### src/rtl/sensor_node_controller.sv
// Node controller: round-robin sensor sampling into a circular buffer held in
// external memory, buffer drain to the radio, and storage of radio-received words.
module sensor_node_controller #(
  parameter int DATA_W    = 8,
  parameter int ADDR_W    = 4,
  parameter int N_SENSORS = 4,
  parameter int TIMEOUT   = 64
) (
  input  logic                        clk,
  input  logic                        rst,
  input  logic                        enable,
  input  logic [1:0]                  inst,
  input  logic                        inst_valid,
  output logic                        busy,
  output logic [1:0]                  error,
  output logic [ADDR_W:0]             count,
  output logic [N_SENSORS-1:0]        sensor_enable,
  input  logic [N_SENSORS-1:0]        sensor_valid,
  input  logic [N_SENSORS*DATA_W-1:0] sensor_data,
  output logic [ADDR_W-1:0]           mem_addr,
  output logic [DATA_W-1:0]           mem_wdata,
  output logic                        mem_we,
  output logic                        mem_re,
  input  logic [DATA_W-1:0]           mem_rdata,
  input  logic                        mem_ack,
  output logic                        radio_enable,
  output logic                        radio_tx_valid,
  output logic [DATA_W-1:0]           radio_tx_data,
  input  logic                        radio_tx_ready,
  input  logic                        radio_rx_valid,
  input  logic [DATA_W-1:0]           radio_rx_data
);

  localparam int DEPTH = 2 ** ADDR_W;
  localparam int CH_W  = (N_SENSORS > 1) ? $clog2(N_SENSORS) : 1;
  localparam int TO_W  = $clog2(TIMEOUT + 1);

  typedef enum logic [2:0] {IDLE, SENSE, MEM_WR, MEM_RD, TX, RX} state_t;
  typedef enum logic [1:0] {I_NOP, I_SAMPLE, I_FLUSH, I_RECEIVE} inst_t;

  state_t            state_q, state_d;
  logic [ADDR_W-1:0] wr_ptr_q, wr_ptr_d, rd_ptr_q, rd_ptr_d;
  logic [ADDR_W:0]   count_q, count_d;
  logic [1:0]        err_q, err_d;
  logic [CH_W-1:0]   ch_q, ch_d;
  logic [TO_W-1:0]   tmo_q, tmo_d;
  logic [DATA_W-1:0] data_q, data_d;
  logic              rx_mode_q, rx_mode_d;
  logic              busy_q, busy_d;
  logic              full, last_ch, tmo_last, wr_done;

  assign full     = (count_q == (ADDR_W+1)'(DEPTH));
  assign last_ch  = (ch_q == CH_W'(N_SENSORS - 1));
  assign tmo_last = (tmo_q == TO_W'(TIMEOUT - 1));

  always_ff @(posedge clk or posedge rst) begin
    if (rst) begin
      state_q   <= IDLE;
      wr_ptr_q  <= '0;
      rd_ptr_q  <= '0;
      count_q   <= '0;
      err_q     <= '0;
      ch_q      <= '0;
      tmo_q     <= '0;
      data_q    <= '0;
      rx_mode_q <= 1'b0;
      busy_q    <= 1'b0;
    end else begin
      state_q   <= state_d;
      wr_ptr_q  <= wr_ptr_d;
      rd_ptr_q  <= rd_ptr_d;
      count_q   <= count_d;
      err_q     <= err_d;
      ch_q      <= ch_d;
      tmo_q     <= tmo_d;
      data_q    <= data_d;
      rx_mode_q <= rx_mode_d;
      busy_q    <= busy_d;
    end
  end

  always_comb begin
    state_d   = state_q;
    wr_ptr_d  = wr_ptr_q;
    rd_ptr_d  = rd_ptr_q;
    count_d   = count_q;
    err_d     = err_q;
    ch_d      = ch_q;
    tmo_d     = tmo_q;
    data_d    = data_q;
    rx_mode_d = rx_mode_q;
    busy_d    = busy_q;
    wr_done   = 1'b0;
    if (!enable) begin
      state_d = IDLE;
      busy_d  = 1'b0;
      tmo_d   = '0;
    end else begin
      case (state_q)
        IDLE: begin
          // busy set while idle only marks the single cycle of a FLUSH on an empty buffer
          if (busy_q) begin
            busy_d = 1'b0;
          end else if (inst_valid && inst_t'(inst) != I_NOP) begin
            err_d  = '0;
            busy_d = 1'b1;
            tmo_d  = '0;
            case (inst_t'(inst))
              I_SAMPLE:  begin ch_d = '0; rx_mode_d = 1'b0; state_d = SENSE; end
              I_RECEIVE: begin rx_mode_d = 1'b1; state_d = RX; end
              I_FLUSH:   if (count_q != '0) state_d = MEM_RD;
              default: ;
            endcase
          end
        end
        SENSE: begin
          if (sensor_valid[ch_q]) begin
            data_d  = sensor_data[ch_q*DATA_W +: DATA_W];
            tmo_d   = '0;
            state_d = MEM_WR;
          end else if (tmo_last) begin
            err_d[1] = 1'b1;
            tmo_d    = '0;
            if (last_ch) begin
              state_d = IDLE;
              busy_d  = 1'b0;
            end else begin
              ch_d = ch_q + 1'b1;
            end
          end else begin
            tmo_d = tmo_q + 1'b1;
          end
        end
        MEM_WR: begin
          if (full) begin
            err_d[0] = 1'b1;
            wr_done  = 1'b1;
          end else if (mem_ack) begin
            wr_ptr_d = wr_ptr_q + 1'b1;
            count_d  = count_q + 1'b1;
            wr_done  = 1'b1;
          end
          if (wr_done) begin
            if (rx_mode_q || last_ch) begin
              state_d = IDLE;
              busy_d  = 1'b0;
            end else begin
              ch_d    = ch_q + 1'b1;
              state_d = SENSE;
            end
          end
        end
        RX: begin
          if (radio_rx_valid) begin
            data_d  = radio_rx_data;
            tmo_d   = '0;
            state_d = MEM_WR;
          end else if (tmo_last) begin
            err_d[1] = 1'b1;
            tmo_d    = '0;
            state_d  = IDLE;
            busy_d   = 1'b0;
          end else begin
            tmo_d = tmo_q + 1'b1;
          end
        end
        MEM_RD: begin
          if (mem_ack) begin
            data_d  = mem_rdata;
            state_d = TX;
          end
        end
        TX: begin
          if (radio_tx_ready) begin
            rd_ptr_d = rd_ptr_q + 1'b1;
            count_d  = count_q - 1'b1;
            if (count_q == (ADDR_W+1)'(1)) begin
              state_d = IDLE;
              busy_d  = 1'b0;
            end else begin
              state_d = MEM_RD;
            end
          end
        end
        default: state_d = IDLE;
      endcase
    end
  end

  assign busy           = busy_q;
  assign error          = err_q;
  assign count          = count_q;
  assign mem_we         = (state_q == MEM_WR) && !full;
  assign mem_re         = (state_q == MEM_RD);
  assign mem_addr       = mem_re ? rd_ptr_q : (mem_we ? wr_ptr_q : '0);
  assign mem_wdata      = mem_we ? data_q : '0;
  assign sensor_enable  = (state_q == SENSE) ? (N_SENSORS'(1) << ch_q) : '0;
  assign radio_enable   = (state_q == TX) || (state_q == RX);
  assign radio_tx_valid = (state_q == TX);
  assign radio_tx_data  = (state_q == TX) ? data_q : '0;

endmodule
### config.mk
export PLATFORM = asap7
export DESIGN_NAME = sensor_node_controller
export DESIGN_NICKNAME = d
export VERILOG_FILES = /design/src/rtl/sensor_node_controller.sv
export SDC_FILE = /design/constraint.sdc
export NUM_CORES = 1
export LEC_CHECK = 0
export ABC_AREA = 0
export BUFFER_PORTS_ARGS = -buffer_cell BUFx2_ASAP7_75t_R
export CORE_MARGIN = 0.5
export CORE_UTILIZATION = 30
export CORNER = TC
export CTS_CLUSTER_SIZE = 8
export DETAILED_ROUTE_END_ITERATION = 12
export PLACE_DENSITY = 0.48
export SYNTH_ARGS = -nofsm -noshare
export SYNTH_HDL_FRONTEND = slang
export SYNTH_SLANG_ARGS = --single-unit
### constraint.sdc
# times in ps, capacitances in fF
create_clock -name clk -period 590 [get_ports clk]
set_clock_uncertainty 15 [all_clocks]
set_input_delay 147.5 -clock clk [delete_from_list [all_inputs] [get_ports clk]]
set_output_delay 147.5 -clock clk [all_outputs]
set_load 2 [all_outputs]
Word level (Yosys, flattened, before mapping). Index checks and enable logic that the tools add are counted.

Reductions and logical operators: 25. $lt $le $gt $ge: 1. Bitwise logic cells: 2. $add $sub $neg: 6. Shifts and indexed selects: 2. Multiplexer cells: 73. Equal/unequal tests: 47.

Operators by type and width (number): $mux 7 (6); $mux 8 (5); $mux 3 (12); $shiftx 32x6->8 (1); $reduce_and 10->1 (3); $ne 2x2->1 const B (12); $ne 3x3->1 const B (8); $pmux 8 s3 (1); $mux 1 (22); $mux 2 (11); $pmux 7 s3 (1); $reduce_and 5->1 (4); $pmux 3 s6 (1); $ne 4x4->1 const B (4); $mux 5 (3); $mux 4 (3); $ne 3x2->1 const B (4); $pmux 5 s2 (1); $pmux 3 s3 (1); $reduce_bool 3->1 (3); $add 4x1->4 const B (2); $ne 2x1->1 const B (4); $reduce_bool 2->1 (4); $add 7x1->7 const B (1); other kinds (30) (39).

Output and inout port bits: 36. Word-level logic and storage cells: 167. Bits in registers: 37. Input port bits: 61.

Depth between registers and ports, before layout. Gate-level depths: netlist of run 1.

Depth after elaboration: 7. Depth in mapped cells: 8. Depth with buffers taken out: 7.

Least setup slack after synthesis of run 1. Ideal clock, no wire load.

Path type: register to output. Start point: register count_q[1], in the netlist count[1]. End point: output port mem_addr[2]. Arrival time: 227.8 ps. Stages on the path, launching flop included: 5. Path slack: 199.7 ps. Path buffers: 1. Required time: 427.5 ps. Cells stage by stage: DFFASRHQNx1 > AND4x1 > AO211x2 > BUFx2 > OAI22x1.

Longest elaborated chain between the ends: 5.

Ends and longest elaborated chain: start, declared (RTL line 43) `logic [ADDR_W:0] count_q, count_d;`; start signal, assigned (RTL line 72) `count_q <= count_d;`; $eq 5x5->1 (RTL line 52) `assign full = (count_q == (ADDR_W+1)'(DEPTH));`; $logic_not 1->1 (RTL line 193) `assign mem_we = (state_q == MEM_WR) && !full;`; $logic_and 1x1->1 (RTL line 193); $mux 4 (2 in series) (RTL line 195) `assign mem_addr = mem_re ? rd_ptr_q : (mem_we ? wr_ptr_q : '0);`; end, declared (RTL line 20) `output logic [ADDR_W-1:0] mem_addr,`.

No other way between the ends.

Final worst setup path of run 1.
Start point: register state_q[1]. End point: output port mem_re.

Longest elaborated chain between the ends: 1.

Ends and longest elaborated chain: start, declared (RTL line 41) `state_t state_q, state_d;`; start signal, assigned (RTL line 69) `state_q <= state_d;`; $eq 3x2->1 (RTL line 194) `assign mem_re = (state_q == MEM_RD);`; end, declared (RTL line 23) `output logic mem_re,`.

No other way between the ends.

==> results of run 1 <==
kinds of logic (layout without fill, tap and decap cells):
group           after synthesis  in the layout
compound gates              109            109
xor+xnor                     12             12
buf+inv                      59            148
flops                        37             37
other cells                   1             37
simple gates                115            115
layer usage:
metal  track usage  vias to the layer above  routed length [um]
M7               0                        -                   0
M6               0                        0                   0
M5          0.0233                        0                  34
M4          0.0250                       49                  79
M3           0.150                      190                 486
M2           0.172                     1922                 407
M1               -                     1377                   -
worst paths after layout:
check                           start         to  slack, ps  cells after the start
max                        state_q[1]     mem_re         88                      4
min                          error[0]   error[0]         43                      1
max reg2reg                state_q[1]       busy        189                      7
max in group asynchronous         rst  data_q[0]        416                      3
min in group asynchronous         rst   tmo_q[6]        113                      3
min reg2reg                  error[0]   error[0]         43                      1
power by group through the flow:
stage                     clock (mW)  sequential [mW]  combinational [mW]
after floorplan                    0            0.141               0.236
after global placement             0            0.159               0.262
after detailed placement           0            0.159               0.262
after CTS                     0.0500            0.157               0.263
after global routing          0.0522            0.160               0.276
final                         0.0484            0.157               0.262
sequential cells by signal, summed over array words and instances, names as in the netlist:
signal,count
data_q,8
tmo_q,7
count,5
rd_ptr_q,4
wr_ptr_q,4
state_q,3
ch_q,2
error,2
busy,1
rx_mode_q,1
cells in the final DEF (no fill, tap or decap), drive strengths merged, types with 5 or more instances in the layout:
cell type / Yosys / layout
NOR2: 25 / 25
AND2: 9 / 9
DFFASRHQN: 37 / 37
AOI22: 8 / 8
AND4: 9 / 9
BUF: 17 / 105
XOR2: 5 / 5
OAI21: 15 / 15
AND3: 19 / 19
OA211: 23 / 23
XNOR2: 7 / 7
OR4: 6 / 6
TIEHI: 1 / 37
AO21: 23 / 23
NAND2: 20 / 20
AOI21: 10 / 10
OA21: 11 / 11
OAI22: 5 / 5
OR3: 8 / 8
INV: 42 / 43
OR2: 17 / 17
cell type report:
class,instances,share of cell area
inverters,42,0.0350
clock buffers,7,0.0142
tie cells,37,0.0304
clock inverters,1,0.00137
flip-flops and latches,37,0.263
well taps,88,0.0482
repair buffers,98,0.135
multi-input cells,236,0.473
per-stage QoR:
| stage | power [mW] | util | hold WS [ps] | instances | setup slack (ps) |
|---|---|---|---|---|---|
| floorplan | 0.377 | - | 41.3 | 369 | 200 |
| global placement | 0.421 | 0.371 | 44.3 | 538 | 159 |
| detailed placement | 0.421 | 0.371 | 44.1 | 538 | 154 |
| CTS | 0.470 | 0.377 | 43.6 | 546 | 88.4 |
| global route | 0.489 | 0.377 | 46.1 | 546 | 73.8 |
| finish | 0.467 | 0.377 | 43.3 | 546 | 87.8 |
==> flow_metrics.env, run 1 <==
export IMPL_slew_headroom=0.537
export IMPL_routedWlPerCell_um=1.84
export IMPL_nNetsFinal=518
export IMPL_dr_pass1_iters=4
export IMPL_h_tree_depth=2
export IMPL_synth_comb_area_leader="compound AO/OA/AOI/OAI gates"
export IMPL_final_area_um2=53.3
export IMPL_drive_above_1_share=0.404
export IMPL_finalCritPeriodShare=0.851
export IMPL_die_y_um=12.9
export IMPL_rows=44
export IMPL_critPathMaxFanout=18
export IMPL_synth_top_area_cell="DFFASRHQNx1"
export IMPL_holdCritPathClass="reg -> reg"
export IMPL_grt_pass1_vias=3312
export IMPL_critPathTopFamily="flip-flops"
export IMPL_slowest_stage="DFFASRHQNx1"
export IMPL_yosys_area_share_simple=0.245
export IMPL_grt_usage=0.0760
export IMPL_synth_most_common_cell="INVx1"
export IMPL_power_density_mw_per_mm2=8780
export IMPL_drcViolationCount=0
export IMPL_routed_wl_mm=1.01
export IMPL_grt_pass1_wl_mm=1.60
export IMPL_cts_setup_buffers=0
export IMPL_multiInputGateArea_um2=25.2
export IMPL_antenna_left=0
export IMPL_switching_power_uw=207
export IMPL_die_area_um2=167
export IMPL_synth_cell_area_um2=42.7
export IMPL_drtIter0Drc=98
export IMPL_finalCriticalPeriod_ps=502
export IMPL_crit_arrival_ps=340
export IMPL_cp_cell_sequence="NOR2x1 -> NAND2x1 -> INVx2 -> BUFx2"
export IMPL_intPower_uw=261
export IMPL_ys_seq_area_frac=0.329
export IMPL_finalSetupViolations=0
export IMPL_clock_sinks=37
export IMPL_crit_required_ps=428
export IMPL_synth_avg_cell_area_um2=0.128
export IMPL_synth_compound_area_frac=0.300
export IMPL_clock_latency_ps=56
export IMPL_path_class="reg -> out"
export IMPL_grt_max_degree=38
export IMPL_synthTopCellsByCount="INVx1 (40), DFFASRHQNx1 (37), NOR2x1 (25)"
export IMPL_synth_area_leaders="DFFASRHQNx1 (33%), OA211x2 (6.3%), NOR2x1 (5.1%), AO21x1 (4.5%), INVx1 (4.1%)"
export IMPL_switching_share=0.442
export IMPL_synth_warnings=1
export IMPL_clock_root_buffer="BUFx4"
export IMPL_synth_flop_cell="DFFASRHQNx1"
export IMPL_fill_cells=740
export IMPL_syn_to_final_growth_pct=24.8
export IMPL_leakage_nw=39.9
export IMPL_synth_cell_type_count=36
export IMPL_initial_core_util=0.302
export IMPL_synthXorXnorAreaFrac=0.0451
export IMPL_drv_cap=0
export IMPL_max_freq_mhz=1990
export IMPL_die_x_um=12.9
export IMPL_viasPerCell=6.48
export IMPL_setup_tns_ps=0
export IMPL_p_seq_frac=0.336
export IMPL_coreArea_um2=141
export IMPL_rsz0062_at_grt="no"
export IMPL_crit_path_end_kind="output pin"
export IMPL_power_frac_comb=0.560
export IMPL_ir_drop_uv=1730
export IMPL_yosys_area_top_type_share=0.329
export IMPL_seq_area_um2=14.0
export IMPL_globalplace_congestion=0.559
export IMPL_worst_slew_pin_slew_ps=148
export IMPL_place_hpwl_um=797
export IMPL_ys_async_sr_fraction=1.00
export IMPL_vias=3538
export IMPL_antennaDiodeCount=0
export IMPL_hold_violations=0
export IMPL_synthAdderAreaFrac=0
export IMPL_cts_buffers=5
export IMPL_overflow=0
export IMPL_cp_num_buf_inv=2
export IMPL_netlist_instances=333
export IMPL_clkPwrFrac=0.103
export IMPL_ys_ff_latch=37
export IMPL_clk_pin_slew_worst_paths_ps=23
export IMPL_startpoint_type="flop"
export IMPL_post_dp_cell_area_um2=52.4
export IMPL_cts_tree="done"
export IMPL_cts_resized=0
export IMPL_portBuffers=96
export IMPL_slew_viol_final=0
export IMPL_status="completed"
export IMPL_io_pins=97
export IMPL_hold_buffers=0
export IMPL_ctsLongestPathBuffers=2
export IMPL_slowest_delay_ps=122
Note: power is estimated with default switching activity, not from simulation.
==> run 2: changes to the inputs <==
Settings changed: CORE_ASPECT_RATIO from default to 0.5, PLACE_DENSITY 0.48 to 0.58.
==> run 2 against run 1 <==
Via count down 0.14%. Hold slack improved by 0.46 ps. Final cell count shrank 4.9%. Sequential share of layout area is 0.42 points higher. Critical path depth unchanged. Clock power fell by 4.3%. Setup slack better by 8.0 ps. Global-route usage shrank 0.40 points. Highest routed layer unchanged.
==> flow_metrics.env, run 2 (synthesis results as in run 1) <==
export IMPL_drive_above_1_share=0.403
export IMPL_intPower_uw=260
export IMPL_nNetsFinal=518
export IMPL_r2r_end="busy"
export IMPL_crit_arrival_ps=332
export IMPL_leakage_nw=39.9
export IMPL_hold_buffers=0
export IMPL_rr_worst_depth=7
export IMPL_grt_max_degree=38
export IMPL_drcViolationCount=0
export IMPL_die_y_um=9.43
export IMPL_whs_endpoint="error[0]"
export IMPL_path_class="reg -> out"
export IMPL_h_tree_depth=2
export IMPL_setup_tns_ps=0
export IMPL_grt_usage=0.0720
export IMPL_place_hpwl_um=767
export IMPL_coreArea_um2=141
export IMPL_worst_slew_pin_slew_ps=144
export IMPL_startpoint_type="flop"
export IMPL_whs_path_depth=1
export IMPL_drv_cap=0
export IMPL_worst_slack_ps=95.8
export IMPL_finalCritPeriodShare=0.838
export IMPL_layout_commonest_cell="BUFx2"
export IMPL_clock_root_buffer="BUFx4"
export IMPL_portBuffers=96
export IMPL_clkPwrFrac=0.100
export IMPL_routedWlPerCell_um=1.85
export IMPL_globalplace_congestion=0.555
export IMPL_switching_power_uw=205
export IMPL_top_register="data_q"
export IMPL_pre_cts_slack_ps=161
export IMPL_rsz0062_at_grt="no"
export IMPL_io_pins=97
export IMPL_ctsLongestPathBuffers=2
export IMPL_critPathMaxFanout=18
export IMPL_ir_drop_uv=1460
export IMPL_hold_violations=0
export IMPL_largest_reg_flops=8
export IMPL_final_cell_mix="BUFx2 (97), INVx1 (40), DFFASRHQNx1 (37), TIEHIx1 (37), NOR2x1 (25)"
export IMPL_cts_tree="done"
export IMPL_die_x_um=17.9
export IMPL_reg2reg_setup_slack_ps=195
export IMPL_cts_buffers=5
export IMPL_finalCriticalPeriod_ps=494
export IMPL_p_seq_frac=0.339
export IMPL_initial_core_util=0.303
export IMPL_finalSetupViolations=0
export IMPL_clock_sinks=37
export IMPL_grt_pass1_vias=3314
export IMPL_overflow=0
export IMPL_slew_viol_final=0
export IMPL_rows=31
export IMPL_dr_pass1_iters=2
export IMPL_hp_start="error[0]"
export IMPL_power_density_mw_per_mm2=8860
export IMPL_power_frac_comb=0.561
export IMPL_grt_pass1_wl_mm=1.57
export IMPL_clock_latency_ps=56
export IMPL_die_area_um2=168
export IMPL_syn_to_final_growth_pct=22.9
export IMPL_status="completed"
export IMPL_switching_share=0.440
export IMPL_viasPerCell=6.81
export IMPL_r2r_start="state_q[1]"
export IMPL_cts_setup_buffers=0
export IMPL_drtIter0Drc=83
export IMPL_antenna_left=0
export IMPL_antennaDiodeCount=0
export IMPL_slew_headroom=0.550
export IMPL_crit_path_end_kind="output pin"
export IMPL_max_freq_mhz=2020
export IMPL_crit_required_ps=428
export IMPL_routed_wl_um=959
export IMPL_holdCritPathClass="reg -> reg"
export IMPL_clk_pin_slew_worst_paths_ps=22
export IMPL_vias=3533
export IMPL_cts_resized=0
export IMPL_critPathLaunch="state_q[1]"
[run 2: cell count changes in the layout (fill, tap and decap cells not counted), sizes merged]
cell / before / now
INV: 43 / 42
[run 2: worst max-delay path by stage]
stage	endpoint
6_report	mem_re
3_3_place_gp	mem_re
5_1_grt	mem_re
3_5_place_dp	mem_addr[2]
4_1_cts	mem_addr[2]
2_1_floorplan	mem_addr[2]
[run 2: final cells by class]
class / instances / area, um2
Fill cell: 730 / 88.1
Multi-Input combinational cell: 236 / 25.2
Sequential cell: 37 / 14.0
Timing Repair Buffer: 98 / 7.17
Inverter: 42 / 1.87
Tap cell: 62 / 1.81
Tie cell: 37 / 1.62
Clock buffer: 7 / 0.758
[run 2: worst max-delay path: stages, from the launching register on]
cell and delay, ps:
DFFASRHQNx1 119, NOR2x1 34, NAND2x1 41, INVx2 39
BUFx2 36
[run 2: stage by stage]
stage               hold WS, ps  instance area (um2)  power, mW  utilization  std cells
global placement           44.7                 51.7      0.421        0.368        512
finish                     43.7                 52.4      0.465        0.373        519
detailed placement         45.0                 51.7      0.421        0.368        512
floorplan                  41.3                 44.2      0.377            -        369
global route               47.1                 52.4      0.485        0.373        519
CTS                        44.5                 52.4      0.468        0.373        519
[run 2: layer usage]
metal	wire, um	global-route usage	share of wire	vias to the layer above
M1	-	-	-	1376
M2	396	0.164	0.41	1875
M3	442	0.138	0.46	225
M4	83	0.0275	0.087	57
M5	37	0.0220	0.039	0
M6	0	0	0	0
M7	0	0	0	-
[run 2: power by group through the flow]
stage / registers, mW / logic [mW] / clock network [mW]
2_1_floorplan: 0.141 / 0.236 / 0
3_3_place_gp: 0.160 / 0.261 / 0
3_5_place_dp: 0.159 / 0.262 / 0
4_1_cts: 0.158 / 0.262 / 0.0476
5_1_grt: 0.161 / 0.274 / 0.0496
6_report: 0.158 / 0.261 / 0.0463
